<file path="config.mk">
export PLATFORM = asap7
export DESIGN_NAME = csr_stream_buffer
export DESIGN_NICKNAME = d
export VERILOG_FILES = /design/src/rtl/csr_stream_pkg.sv /design/src/rtl/sync_fifo.sv /design/src/rtl/csr_stream_buffer.sv
export SDC_FILE = /design/constraint.sdc
export NUM_CORES = 2
export LEC_CHECK = 0
export BUFFER_PORTS_ARGS = -buffer_cell BUFx2_ASAP7_75t_R
export CAP_MARGIN = 20
export CORE_MARGIN = 1.2
export CORE_UTILIZATION = 57
export CORNER = TC
export DETAILED_ROUTE_END_ITERATION = 10
export HOLD_SLACK_MARGIN = 12.0
export PLACE_DENSITY = 0.79
export SETUP_SLACK_MARGIN = 2.0
export SLEW_MARGIN = 20
export SYNTH_ARGS = -nofsm -noshare
export SYNTH_HDL_FRONTEND = slang
export SYNTH_SLANG_ARGS = --single-unit
</file>
<file path="constraint.sdc">
# times in ps, capacitances in fF
create_clock -name clk -period 380 [get_ports clk]
set_clock_uncertainty 5 [all_clocks]
set_input_delay 38 -clock clk [delete_from_list [all_inputs] [get_ports clk]]
set_output_delay 38 -clock clk [all_outputs]
set_load 10 [all_outputs]
</file>
<file path="src/rtl/csr_stream_pkg.sv">
// Shared types and CSR map for the CSR stream buffer: FSM states, word
// addresses and STATUS bit positions.
package csr_stream_pkg;

    typedef enum logic [1:0] {
        IDLE,
        RUN,
        DONE
    } state_t;

    localparam int unsigned ADDR_CTRL     = 0;
    localparam int unsigned ADDR_STATUS   = 1;
    localparam int unsigned ADDR_LEN      = 2;
    localparam int unsigned ADDR_ISSUED   = 3;
    localparam int unsigned ADDR_IN_LANE  = 8;
    localparam int unsigned ADDR_OUT_LANE = 16;

    localparam int unsigned CTRL_START = 0;
    localparam int unsigned CTRL_FLUSH = 1;

    localparam int unsigned ST_IN_EMPTY  = 0;
    localparam int unsigned ST_IN_FULL   = 1;
    localparam int unsigned ST_OUT_EMPTY = 2;
    localparam int unsigned ST_OUT_FULL  = 3;
    localparam int unsigned ST_RUNNING   = 4;
    localparam int unsigned ST_DONE      = 5;
    localparam int unsigned ST_OVERFLOW  = 8;
    localparam int unsigned ST_UNDERFLOW = 9;
    localparam int unsigned ST_COUNT_LSB = 16;

endpackage

</file>
<file path="src/rtl/sync_fifo.sv">
// First-word-fall-through synchronous FIFO with flush; a push into a full
// FIFO is accepted only when a pop happens in the same cycle.
module sync_fifo #(
    parameter int unsigned WIDTH    = 64,
    parameter int unsigned DEPTH    = 16,
    parameter int unsigned ADDRSIZE = $clog2(DEPTH)
) (
    input  logic                clk,
    input  logic                reset_n,
    input  logic                flush_i,
    input  logic                push_i,
    input  logic                pop_i,
    input  logic [WIDTH-1:0]    wdata_i,
    output logic [WIDTH-1:0]    rdata_o,
    output logic                full_o,
    output logic                empty_o,
    output logic [ADDRSIZE:0]   count_o
);

    logic [WIDTH-1:0]    mem_q [DEPTH];
    logic [ADDRSIZE-1:0] wr_ptr_q, wr_ptr_d;
    logic [ADDRSIZE-1:0] rd_ptr_q, rd_ptr_d;
    logic [ADDRSIZE:0]   count_q, count_d;
    logic                do_push, do_pop;

    assign empty_o = (count_q == '0);
    assign full_o  = (count_q == (ADDRSIZE+1)'(DEPTH));
    assign do_pop  = pop_i && !empty_o;
    assign do_push = push_i && (!full_o || do_pop);
    assign rdata_o = mem_q[rd_ptr_q];
    assign count_o = count_q;

    always_comb begin
        wr_ptr_d = wr_ptr_q;
        rd_ptr_d = rd_ptr_q;
        count_d  = count_q;
        if (do_push) wr_ptr_d = wr_ptr_q + ADDRSIZE'(1);
        if (do_pop)  rd_ptr_d = rd_ptr_q + ADDRSIZE'(1);
        if (do_push && !do_pop)      count_d = count_q + (ADDRSIZE+1)'(1);
        else if (do_pop && !do_push) count_d = count_q - (ADDRSIZE+1)'(1);
        if (flush_i) begin
            wr_ptr_d = '0;
            rd_ptr_d = '0;
            count_d  = '0;
        end
    end

    always_ff @(posedge clk) begin
        if (!reset_n) begin
            wr_ptr_q <= '0;
            rd_ptr_q <= '0;
            count_q  <= '0;
        end else begin
            wr_ptr_q <= wr_ptr_d;
            rd_ptr_q <= rd_ptr_d;
            count_q  <= count_d;
        end
    end

    always_ff @(posedge clk) begin
        if (do_push) mem_q[wr_ptr_q] <= wdata_i;
    end

endmodule

</file>
<file path="src/rtl/csr_stream_buffer.sv">
// Avalon-MM CSR slave staging host words into an engine input FIFO and
// collecting engine results in an output FIFO, sequenced by a job FSM.
module csr_stream_buffer
    import csr_stream_pkg::*;
#(
    parameter int unsigned SLAVE_ADDRESSWIDTH = 5,
    parameter int unsigned DATAWIDTH          = 32,
    parameter int unsigned WORDWIDTH          = 64,
    parameter int unsigned DEPTH              = 16,
    parameter int unsigned ADDRSIZE           = $clog2(DEPTH)
) (
    input  logic                          clk,
    input  logic                          reset_n,
    input  logic [SLAVE_ADDRESSWIDTH-1:0] slave_address,
    input  logic [DATAWIDTH-1:0]          slave_writedata,
    input  logic                          slave_write,
    input  logic                          slave_read,
    input  logic                          slave_chipselect,
    output logic [DATAWIDTH-1:0]          slave_readdata,
    output logic                          eng_start,
    output logic [WORDWIDTH-1:0]          eng_in_data,
    output logic                          eng_in_valid,
    input  logic                          eng_in_ready,
    input  logic [WORDWIDTH-1:0]          eng_out_data,
    input  logic                          eng_out_valid,
    output logic                          eng_out_ready
);

    localparam int unsigned LANES = WORDWIDTH / DATAWIDTH;
    localparam int unsigned AW    = SLAVE_ADDRESSWIDTH;

    state_t               state_q, state_d;
    logic [DATAWIDTH-1:0] readdata_q, rdata_d;
    logic [WORDWIDTH-1:0] shadow_q, in_wdata, out_rdata;
    logic [15:0]          len_q, issued_q, recv_q;
    logic                 eng_start_q, done_q, ovf_q, udf_q;
    logic                 wr, rd, start_req, flush_req, status_wr;
    logic                 in_push_req, out_pop_req, start_job, job_end;
    logic                 in_pop, out_push;
    logic                 in_empty, in_full, out_empty, out_full;
    logic [ADDRSIZE:0]    in_count, out_count;
    logic [31:0]          status_w;

    // A write wins over a simultaneous read.
    assign wr          = slave_chipselect && slave_write;
    assign rd          = slave_chipselect && slave_read && !slave_write;
    assign start_req   = wr && (slave_address == AW'(ADDR_CTRL)) && slave_writedata[CTRL_START];
    assign flush_req   = wr && (slave_address == AW'(ADDR_CTRL)) && slave_writedata[CTRL_FLUSH];
    assign status_wr   = wr && (slave_address == AW'(ADDR_STATUS));
    assign in_push_req = wr && (slave_address == AW'(ADDR_IN_LANE + LANES - 1));
    assign out_pop_req = rd && (slave_address == AW'(ADDR_OUT_LANE + LANES - 1));
    assign in_pop      = eng_in_valid && eng_in_ready;
    assign out_push    = eng_out_ready && eng_out_valid;

    always_comb begin
        in_wdata = shadow_q;
        in_wdata[(LANES-1)*DATAWIDTH +: DATAWIDTH] = slave_writedata;
    end

    sync_fifo #(.WIDTH(WORDWIDTH), .DEPTH(DEPTH), .ADDRSIZE(ADDRSIZE)) u_in_fifo (
        .clk(clk), .reset_n(reset_n), .flush_i(flush_req),
        .push_i(in_push_req), .pop_i(in_pop), .wdata_i(in_wdata), .rdata_o(eng_in_data),
        .full_o(in_full), .empty_o(in_empty), .count_o(in_count)
    );

    sync_fifo #(.WIDTH(WORDWIDTH), .DEPTH(DEPTH), .ADDRSIZE(ADDRSIZE)) u_out_fifo (
        .clk(clk), .reset_n(reset_n), .flush_i(flush_req),
        .push_i(out_push), .pop_i(out_pop_req), .wdata_i(eng_out_data), .rdata_o(out_rdata),
        .full_o(out_full), .empty_o(out_empty), .count_o(out_count)
    );

    always_comb begin
        state_d       = state_q;
        start_job     = 1'b0;
        job_end       = 1'b0;
        eng_in_valid  = 1'b0;
        eng_out_ready = 1'b0;
        case (state_q)
            IDLE, DONE: begin
                if (start_req && len_q != '0) begin
                    state_d   = RUN;
                    start_job = 1'b1;
                end
            end
            RUN: begin
                eng_in_valid  = !in_empty && (issued_q < len_q);
                eng_out_ready = !out_full;
                if (eng_out_ready && eng_out_valid && (recv_q + 16'd1 == len_q)) begin
                    state_d = DONE;
                    job_end = 1'b1;
                end
            end
            default: state_d = IDLE;
        endcase
        if (flush_req) begin
            state_d   = IDLE;
            start_job = 1'b0;
        end
    end

    always_ff @(posedge clk) begin
        if (!reset_n) state_q <= IDLE;
        else          state_q <= state_d;
    end

    always_ff @(posedge clk) begin
        if (!reset_n) begin
            issued_q    <= '0;
            recv_q      <= '0;
            eng_start_q <= 1'b0;
            done_q      <= 1'b0;
            ovf_q       <= 1'b0;
            udf_q       <= 1'b0;
            shadow_q    <= '0;
        end else if (flush_req) begin
            issued_q    <= '0;
            recv_q      <= '0;
            eng_start_q <= 1'b0;
            done_q      <= 1'b0;
            ovf_q       <= 1'b0;
            udf_q       <= 1'b0;
            shadow_q    <= '0;
        end else begin
            eng_start_q <= start_job;
            if (start_job) begin
                issued_q <= '0;
                recv_q   <= '0;
            end else begin
                if (in_pop)   issued_q <= issued_q + 16'd1;
                if (out_push) recv_q   <= recv_q + 16'd1;
            end
            // Sticky bits: a new event in the same cycle beats the W1C clear.
            done_q <= job_end || (done_q && !(status_wr && slave_writedata[ST_DONE]));
            ovf_q  <= (in_push_req && in_full && !in_pop) ||
                      (ovf_q && !(status_wr && slave_writedata[ST_OVERFLOW]));
            udf_q  <= (out_pop_req && out_empty) ||
                      (udf_q && !(status_wr && slave_writedata[ST_UNDERFLOW]));
            for (int unsigned i = 0; i < LANES; i++) begin
                if (wr && slave_address == AW'(ADDR_IN_LANE + i))
                    shadow_q[i*DATAWIDTH +: DATAWIDTH] <= slave_writedata;
            end
        end
    end

    always_ff @(posedge clk) begin
        if (!reset_n)                                         len_q <= '0;
        else if (wr && slave_address == AW'(ADDR_LEN)) len_q <= slave_writedata[15:0];
    end

    always_comb begin
        status_w                       = '0;
        status_w[ST_IN_EMPTY]          = in_empty;
        status_w[ST_IN_FULL]           = in_full;
        status_w[ST_OUT_EMPTY]         = out_empty;
        status_w[ST_OUT_FULL]          = out_full;
        status_w[ST_RUNNING]           = (state_q == RUN);
        status_w[ST_DONE]              = done_q;
        status_w[ST_OVERFLOW]          = ovf_q;
        status_w[ST_UNDERFLOW]         = udf_q;
        status_w[ST_COUNT_LSB +: 8]    = 8'(out_count);
    end

    always_comb begin
        rdata_d = '0;
        if (slave_address == AW'(ADDR_STATUS))      rdata_d = DATAWIDTH'(status_w);
        else if (slave_address == AW'(ADDR_LEN))    rdata_d = DATAWIDTH'(len_q);
        else if (slave_address == AW'(ADDR_ISSUED)) rdata_d = DATAWIDTH'(issued_q);
        for (int unsigned i = 0; i < LANES; i++) begin
            if (slave_address == AW'(ADDR_IN_LANE + i))
                rdata_d = shadow_q[i*DATAWIDTH +: DATAWIDTH];
            if (slave_address == AW'(ADDR_OUT_LANE + i) && !out_empty)
                rdata_d = out_rdata[i*DATAWIDTH +: DATAWIDTH];
        end
    end

    always_ff @(posedge clk) begin
        if (!reset_n) readdata_q <= '0;
        else if (rd)  readdata_q <= rdata_d;
    end

    assign slave_readdata = readdata_q;
    assign eng_start      = eng_start_q;

endmodule

</file>
After elaboration in Yosys (flattened, before gate mapping)
Memory sizes are Yosys's and may differ from the RTL's. A register that Yosys moved wholly into a read port is not among the register bits.
Index checks and enable logic that the tools add are counted.

operators by class
  bitwise operators = 1
  $add $sub $neg = 10
  order comparisons = 1
  eq/ne operators = 14
  reduce and logical (&&, ||, !) cells = 65
  mux-type cells = 29

operator list
  cell                                                                count
  32-bit two-way mux                                                  4
  1-bit logical AND                                                   36
  16-bit by 1-bit adder with 16-bit output, second input constant     2
  16-bit two-way mux                                                  2
  21-bit two-way mux                                                  1
  5-bit == test, second input constant                                4
  5-bit two-way mux                                                   4
  4-bit by 1-bit adder with 4-bit output, second input constant       4
  16-bit == test                                                      1
  16-bit < comparator                                                 1
  4-bit two-way mux                                                   4
  16-bit nonzero test                                                 1
  5-bit zero test                                                     3
  1-bit zero test                                                     13
  1-bit two-way mux                                                   11
  5-bit by 1-bit adder with 5-bit output, second input constant       2
  5-bit by 2-bit == test with 1-bit output, second input constant     2
  5-bit by 4-bit == test with 1-bit output, second input constant     2
  5-bit by 1-bit subtractor with 5-bit output, second input constant  2
  5-bit by 1-bit == test with 1-bit output, second input constant     1
  1-bit logical OR                                                    5
  2-bit two-way mux                                                   2
  2-bit one-hot mux with 2 select lines                               1
  2-bit nonzero test                                                  2
  other kinds (9)                                                     10

storage, ports and cells
  output and inout port bits = 99
  logic and storage cells = 139
  bits in writable memories = 2048
  memories = 2
  register bits after elaboration = 176

memory list
  name              depth  bits a word  read ports  clocked after memory_dff  write ports  line             text
  u_in_fifo.mem_q   16     64           1           1                         1            sync_fifo.sv:20  logic [WIDTH-1:0] mem_q [DEPTH];
  u_out_fifo.mem_q  16     64           1           1                         1            sync_fifo.sv:20

Logic depth before layout (Yosys ltp)
  word-level depth = 12
  depth in mapped cells = 13

Modules after synthesis
From an unflattened synthesis, not the netlist that was laid out.

unflattened totals
  cell total of the unflattened synthesis = 12320
  area, all modules = 1536.513 µm²

modules (own cells, without submodules)
  module                  sequential area each (µm²)  times used  area an instance (µm²)  cells an instance
  sync_fifo (u_out_fifo)  303.556                     1           711.708                 5774
  sync_fifo (u_in_fifo)   303.556                     1           706.561                 5638
  csr_stream_buffer       43.740                      1           118.244                 908

Worst setup path after synthesis
OpenSTA, ideal clock, no wires.

  path type = reg2reg
  start point = reg u_out_fifo.count_q[1], in the netlist u_out_fifo.count_o[1]
  end point = reg u_out_fifo.count_q[3], in the netlist u_out_fifo.count_o[3]
  library setup time = 17.2 ps
  buffers on the path = 1
  setup slack = -56.7 ps
  stages on the path, launching flop included = 13
  arrival = 414.5 ps
  path through = DFFHQNx1 > AND4x1 > AO21x1 > OR2x2 > BUFx3 > AO21x1 > INVx1 > FAx1 > FAx1 > AND4x1 > AO21x1 > XNOR2x2 > AND2x2

between the ends
  word-level cells in the longest chain between the ends = 8

RTL lines
  element                                                        line                                                       text
  start, declared                                                sync_fifo.sv:23                                            logic [ADDRSIZE:0] count_q, count_d;
  start signal, assigned                                         sync_fifo.sv:56                                            count_q <= count_d;
  5-bit == test / 5-bit zero test (equally long branches)        sync_fifo.sv:27, sync_fifo.sv:26
  1-bit zero test, on equally long branches                      sync_fifo.sv:29, csr_stream_buffer.sv:87, sync_fifo.sv:28
  1-bit two-way mux / 1-bit logical AND (equally long branches)  csr_stream_buffer.sv:78, sync_fifo.sv:28
  1-bit logical AND / 1-bit logical OR (equally long branches)   csr_stream_buffer.sv:53, sync_fifo.sv:29
  1-bit logical AND                                              sync_fifo.sv:29                                            assign do_push = push_i && (!full_o || do_pop);
  1-bit zero test                                                sync_fifo.sv:40                                            else if (do_pop && !do_push) count_d = count_q - (ADDRSIZE+1)'(1);
  1-bit logical AND                                              sync_fifo.sv:40
  2-bit nonzero test (no source line)                            n/a

Several ways; a longest one is shown, not always the timed one. The select of a mux whose other input is x is not followed.
A chain may end at the register's enable or synchronous reset.

==> results.py <==
metrics = {
    "sta": {
        "final_max_slew_viol_count": 0,
        "timing.final.crit_share": 1.33,
        "maxSlewHeadroom": 0.401,
        "finalHoldViolations": 0,
        "worst_slew_pin_slew_ps": 192,
        "max_freq_mhz": 1980,
        "fin_crit_ps": 505,
        "setup_ws_ps": -125,
        "setup_viol": 1392,
        "rsz0062_at_grt": "yes",
    },
    "synth": {
        "synth_area_per_cell_sq_um": 0.126,
        "synth_commonest_cells": "DFFHQNx1, AO21x1, BUFx2",
        "synth_top_area_frac": 0.413,
        "synth.area.top_cells": "DFFHQNx1, OA211x2, AO21x1",
        "async_reset_ff_frac": 0,
        "synthCells": 12500,
        "yosysSeqAreaShare": 0.413,
        "yosysMostFrequentCell": "DFFHQNx1",
        "netlist_area_sq_um": 1570,
        "syn_nets": 12600,
        "ys_ff_latch": 2232,
        "ys_types": 46,
        "yosys.area.top_type": "DFFHQNx1",
        "yosysWarnings": 1,
        "synth-main-ff-cell": "DFFHQNx1",
    },
    "die": {
        "placementRows": 194,
        "start_util": 0.573,
        "io_pins": 207,
        "die-area_sq_um": 3020,
        "core_sq_um": 2750,
        "die_h_um": 54.9,
        "die_x_um": 54.9,
    },
    "detailed_routing": {
        "first_pass_iters": 4,
        "ant_nets": 0,
        "drc": 0,
        "vias_per_cell": 8.89,
        "via_count": 119000,
        "wl_per_cell_um": 3.13,
        "finalWirelength_mm": 41.9,
        "initialDrtViolationCount": 3595,
    },
    "place": {
        "dp_hpwl_mm": 26.2,
        "dp_cells": 12700,
        "placed_area_sq_um": 1590,
        "io_buffers": 206,
        "gp_congestion": 0.603,
    },
    "run": {
        "cap_violations": 0,
    },
    "global_routing": {
        "grt_pass1_wl_mm": 60.2,
        "grt-ovfl-total": 0,
        "grt_pass1_vias": 104000,
        "track_usage": 0.156,
        "grt_start_max_net_pins": 107,
    },
    "outcome": {
        "status": "finished with violations",
        "violations": "setup timing",
    },
    "finish": {
        "final_cells": 13400,
        "num_antenna_cells": 0,
        "area_growth_pct": 9.60,
        "fin_area_sq_um": 1730,
        "drive_above_1_share": 0.268,
        "nets": 12800,
    },
    "power": {
        "ir_worst_vdd_mv": 6.35,
        "power.density_nw_per_um2": 8420,
        "p_leak_uw": 1.90,
    },
    "hold_path": {
        "whs_path_depth": 7,
        "hold_start": "eng_out_valid",
        "min_to": "recv_q[8]$_SDFFE_PP0P_",
        "hold_path_class": "in2reg",
    },
    "critical_path": {
        "reg2reg_from": "issued_q[11]$_SDFFE_PP0P_",
        "crit_required_ps": 337,
        "crit_arrival_ps": 462,
        "cp_max_fo": 28,
        "ff2ff_path_depth": 12,
        "r2r_end": "u_in_fifo.mem_q[11][50]$_DFFE_PP_",
        "worstSetupPathType": "reg2out",
        "cp-end-kind": "output pin",
        "r2r_slack_ps": -64,
        "critPathLaunchType": "register",
    },
    "cts": {
        "cts_sinks": 2232,
        "cts-root-buf": "BUFx16f",
        "cts_tree": "built",
        "cts.clk_slew.worst_paths_ps": 17,
        "cts_buffers": 115,
        "htree_levels": 3,
        "clk_latency_ps": 116,
        "clk_path_buf_depth": 3,
    },
}
[through the flow]
step / TNS [ps] / total power, uW / utilization / hold WS [ps] / setup slack [ps]
5_1_grt: -67889 / 14700 / 0.627 / 19.0 / -131
3_5_place_dp: -13484 / 8270 / 0.580 / 46.6 / -26.1
4_1_cts: -41953 / 14500 / 0.621 / 12.1 / -120
2_1_floorplan: -10629 / 8080 / - / 41.2 / -32.1
3_3_place_gp: -11201 / 8250 / 0.580 / 46.1 / -23.2
6_report: -54715 / 14500 / 0.627 / 24.6 / -125
[how the worst max path moves through the flow]
stage                                   start                           endpoint  slack, ps  cells past startpoint
floorplan              len_q[15]$_SDFFE_PN0P_  u_in_fifo.count_o[4]$_SDFFE_PP0P_        -32                     12
global placement    issued_q[12]$_SDFFE_PP0P_                   ovf_q$_SDFF_PP0_        -23                     10
detailed placement  issued_q[14]$_SDFFE_PP0P_   u_in_fifo.mem_q[1][47]$_DFFE_PP_        -26                     11
CTS                                  register                    eng_in_data[19]       -120                      8
global route                         register                     eng_in_data[6]       -131                      9
finish                               register                    eng_in_data[18]       -125                      9
[where the power goes]
| part | internal, uW | switching (uW) |
|---|---|---|
| Sequential | 7070 | 93.2 |
| Clock | 3800 | 2530 |
| Combinational | 486 | 537 |
[critical path, stage by stage, from the launching register on]
cell and delay, ps:
DFFHQNx3 68, BUFx6f 27, BUFx6f 27, CKINVDCx8 17, BUFx12f 25, OA211x2 55, AO21x1 23, AO21x1 23
AO21x2 31, BUFx6f 27
[cells by family (layout without fill, tap and decap cells)]
| family | Yosys count | after routing | synth area share |
|---|---|---|---|
| simple gates | 4011 | 4011 | 0.235 |
| flops | 2232 | 2232 | 0.413 |
| buf+inv | 2472 | 2809 | 0.0967 |
| xor+xnor | 46 | 46 | 0.00471 |
| fa+ha+maj | 4 | 4 | 0.000472 |
| compound gates | 3714 | 3714 | 0.250 |
[registers in the layout (all words and copies together) (netlist names), 2 cells and up, named ones only]
register	cells
u_in_fifo.mem_q	1024
u_out_fifo.mem_q	1024
shadow_q	64
slave_readdata	32
issued_q	16
len_q	16
recv_q	16
u_in_fifo.count_o	5
u_out_fifo.count_o	5
u_in_fifo.rd_ptr_q	4
u_in_fifo.wr_ptr_q	4
u_out_fifo.rd_ptr_q	4
u_out_fifo.wr_ptr_q	4
state_q	2
[cells in the final DEF (no fill, tap or decap), drive strengths merged, types with 4 or more instances in the layout]
master   instances
OR2             50
INV           1163
XNOR2           31
OAI22           30
AO22             7
AND3           209
AND5            15
AND2            47
OR3            436
AO32             5
OAI21           56
AOI21          811
XOR2            15
OA22             4
DFFHQN        2232
OA21           432
OA211         1085
OA222            8
NAND2         1103
CKINVDC          6
OR5             13
NOR2          1057
AND4           817
AO21          1262
NAND3           10
BUF           1640
OR4            252
[area by class of cell]
type	instances	area, sq um
inverters	1134	50.2
well taps	584	17.0
repair inverters	1	0.0875
flip-flops and latches	2232	651
repair buffers	1463	166
clock buffers	177	63.8
clock inverters	34	4.36
fillers	12700	1020
multi-input cells	7775	772
[repair_timing]
action | 4_1_cts | 5_1_grt
hold buffers | 418 | 0
setup buffers | 19 | 34
pin swaps | 24 | 60
endpoints found under the setup margin | 1267 | 1570
endpoints found under the hold margin | 1519 | 0
gates cloned | 7 | 46
gates resized for setup | 317 | 219
[per-layer routing]
| metal | GRT usage | vias to the layer above | wire (um) |
|---|---|---|---|
| M6 | 0 | 8 | 31 |
| M1 | - | 43300 | - |
| M7 | 0.000400 | - | 8 |
| M3 | 0.334 | 10200 | 21100 |
| M2 | 0.347 | 64600 | 12800 |
| M5 | 0.0401 | 26 | 1730 |
| M4 | 0.0381 | 1079 | 6330 |
No activity file was read; power rests on OpenSTA's default activity.
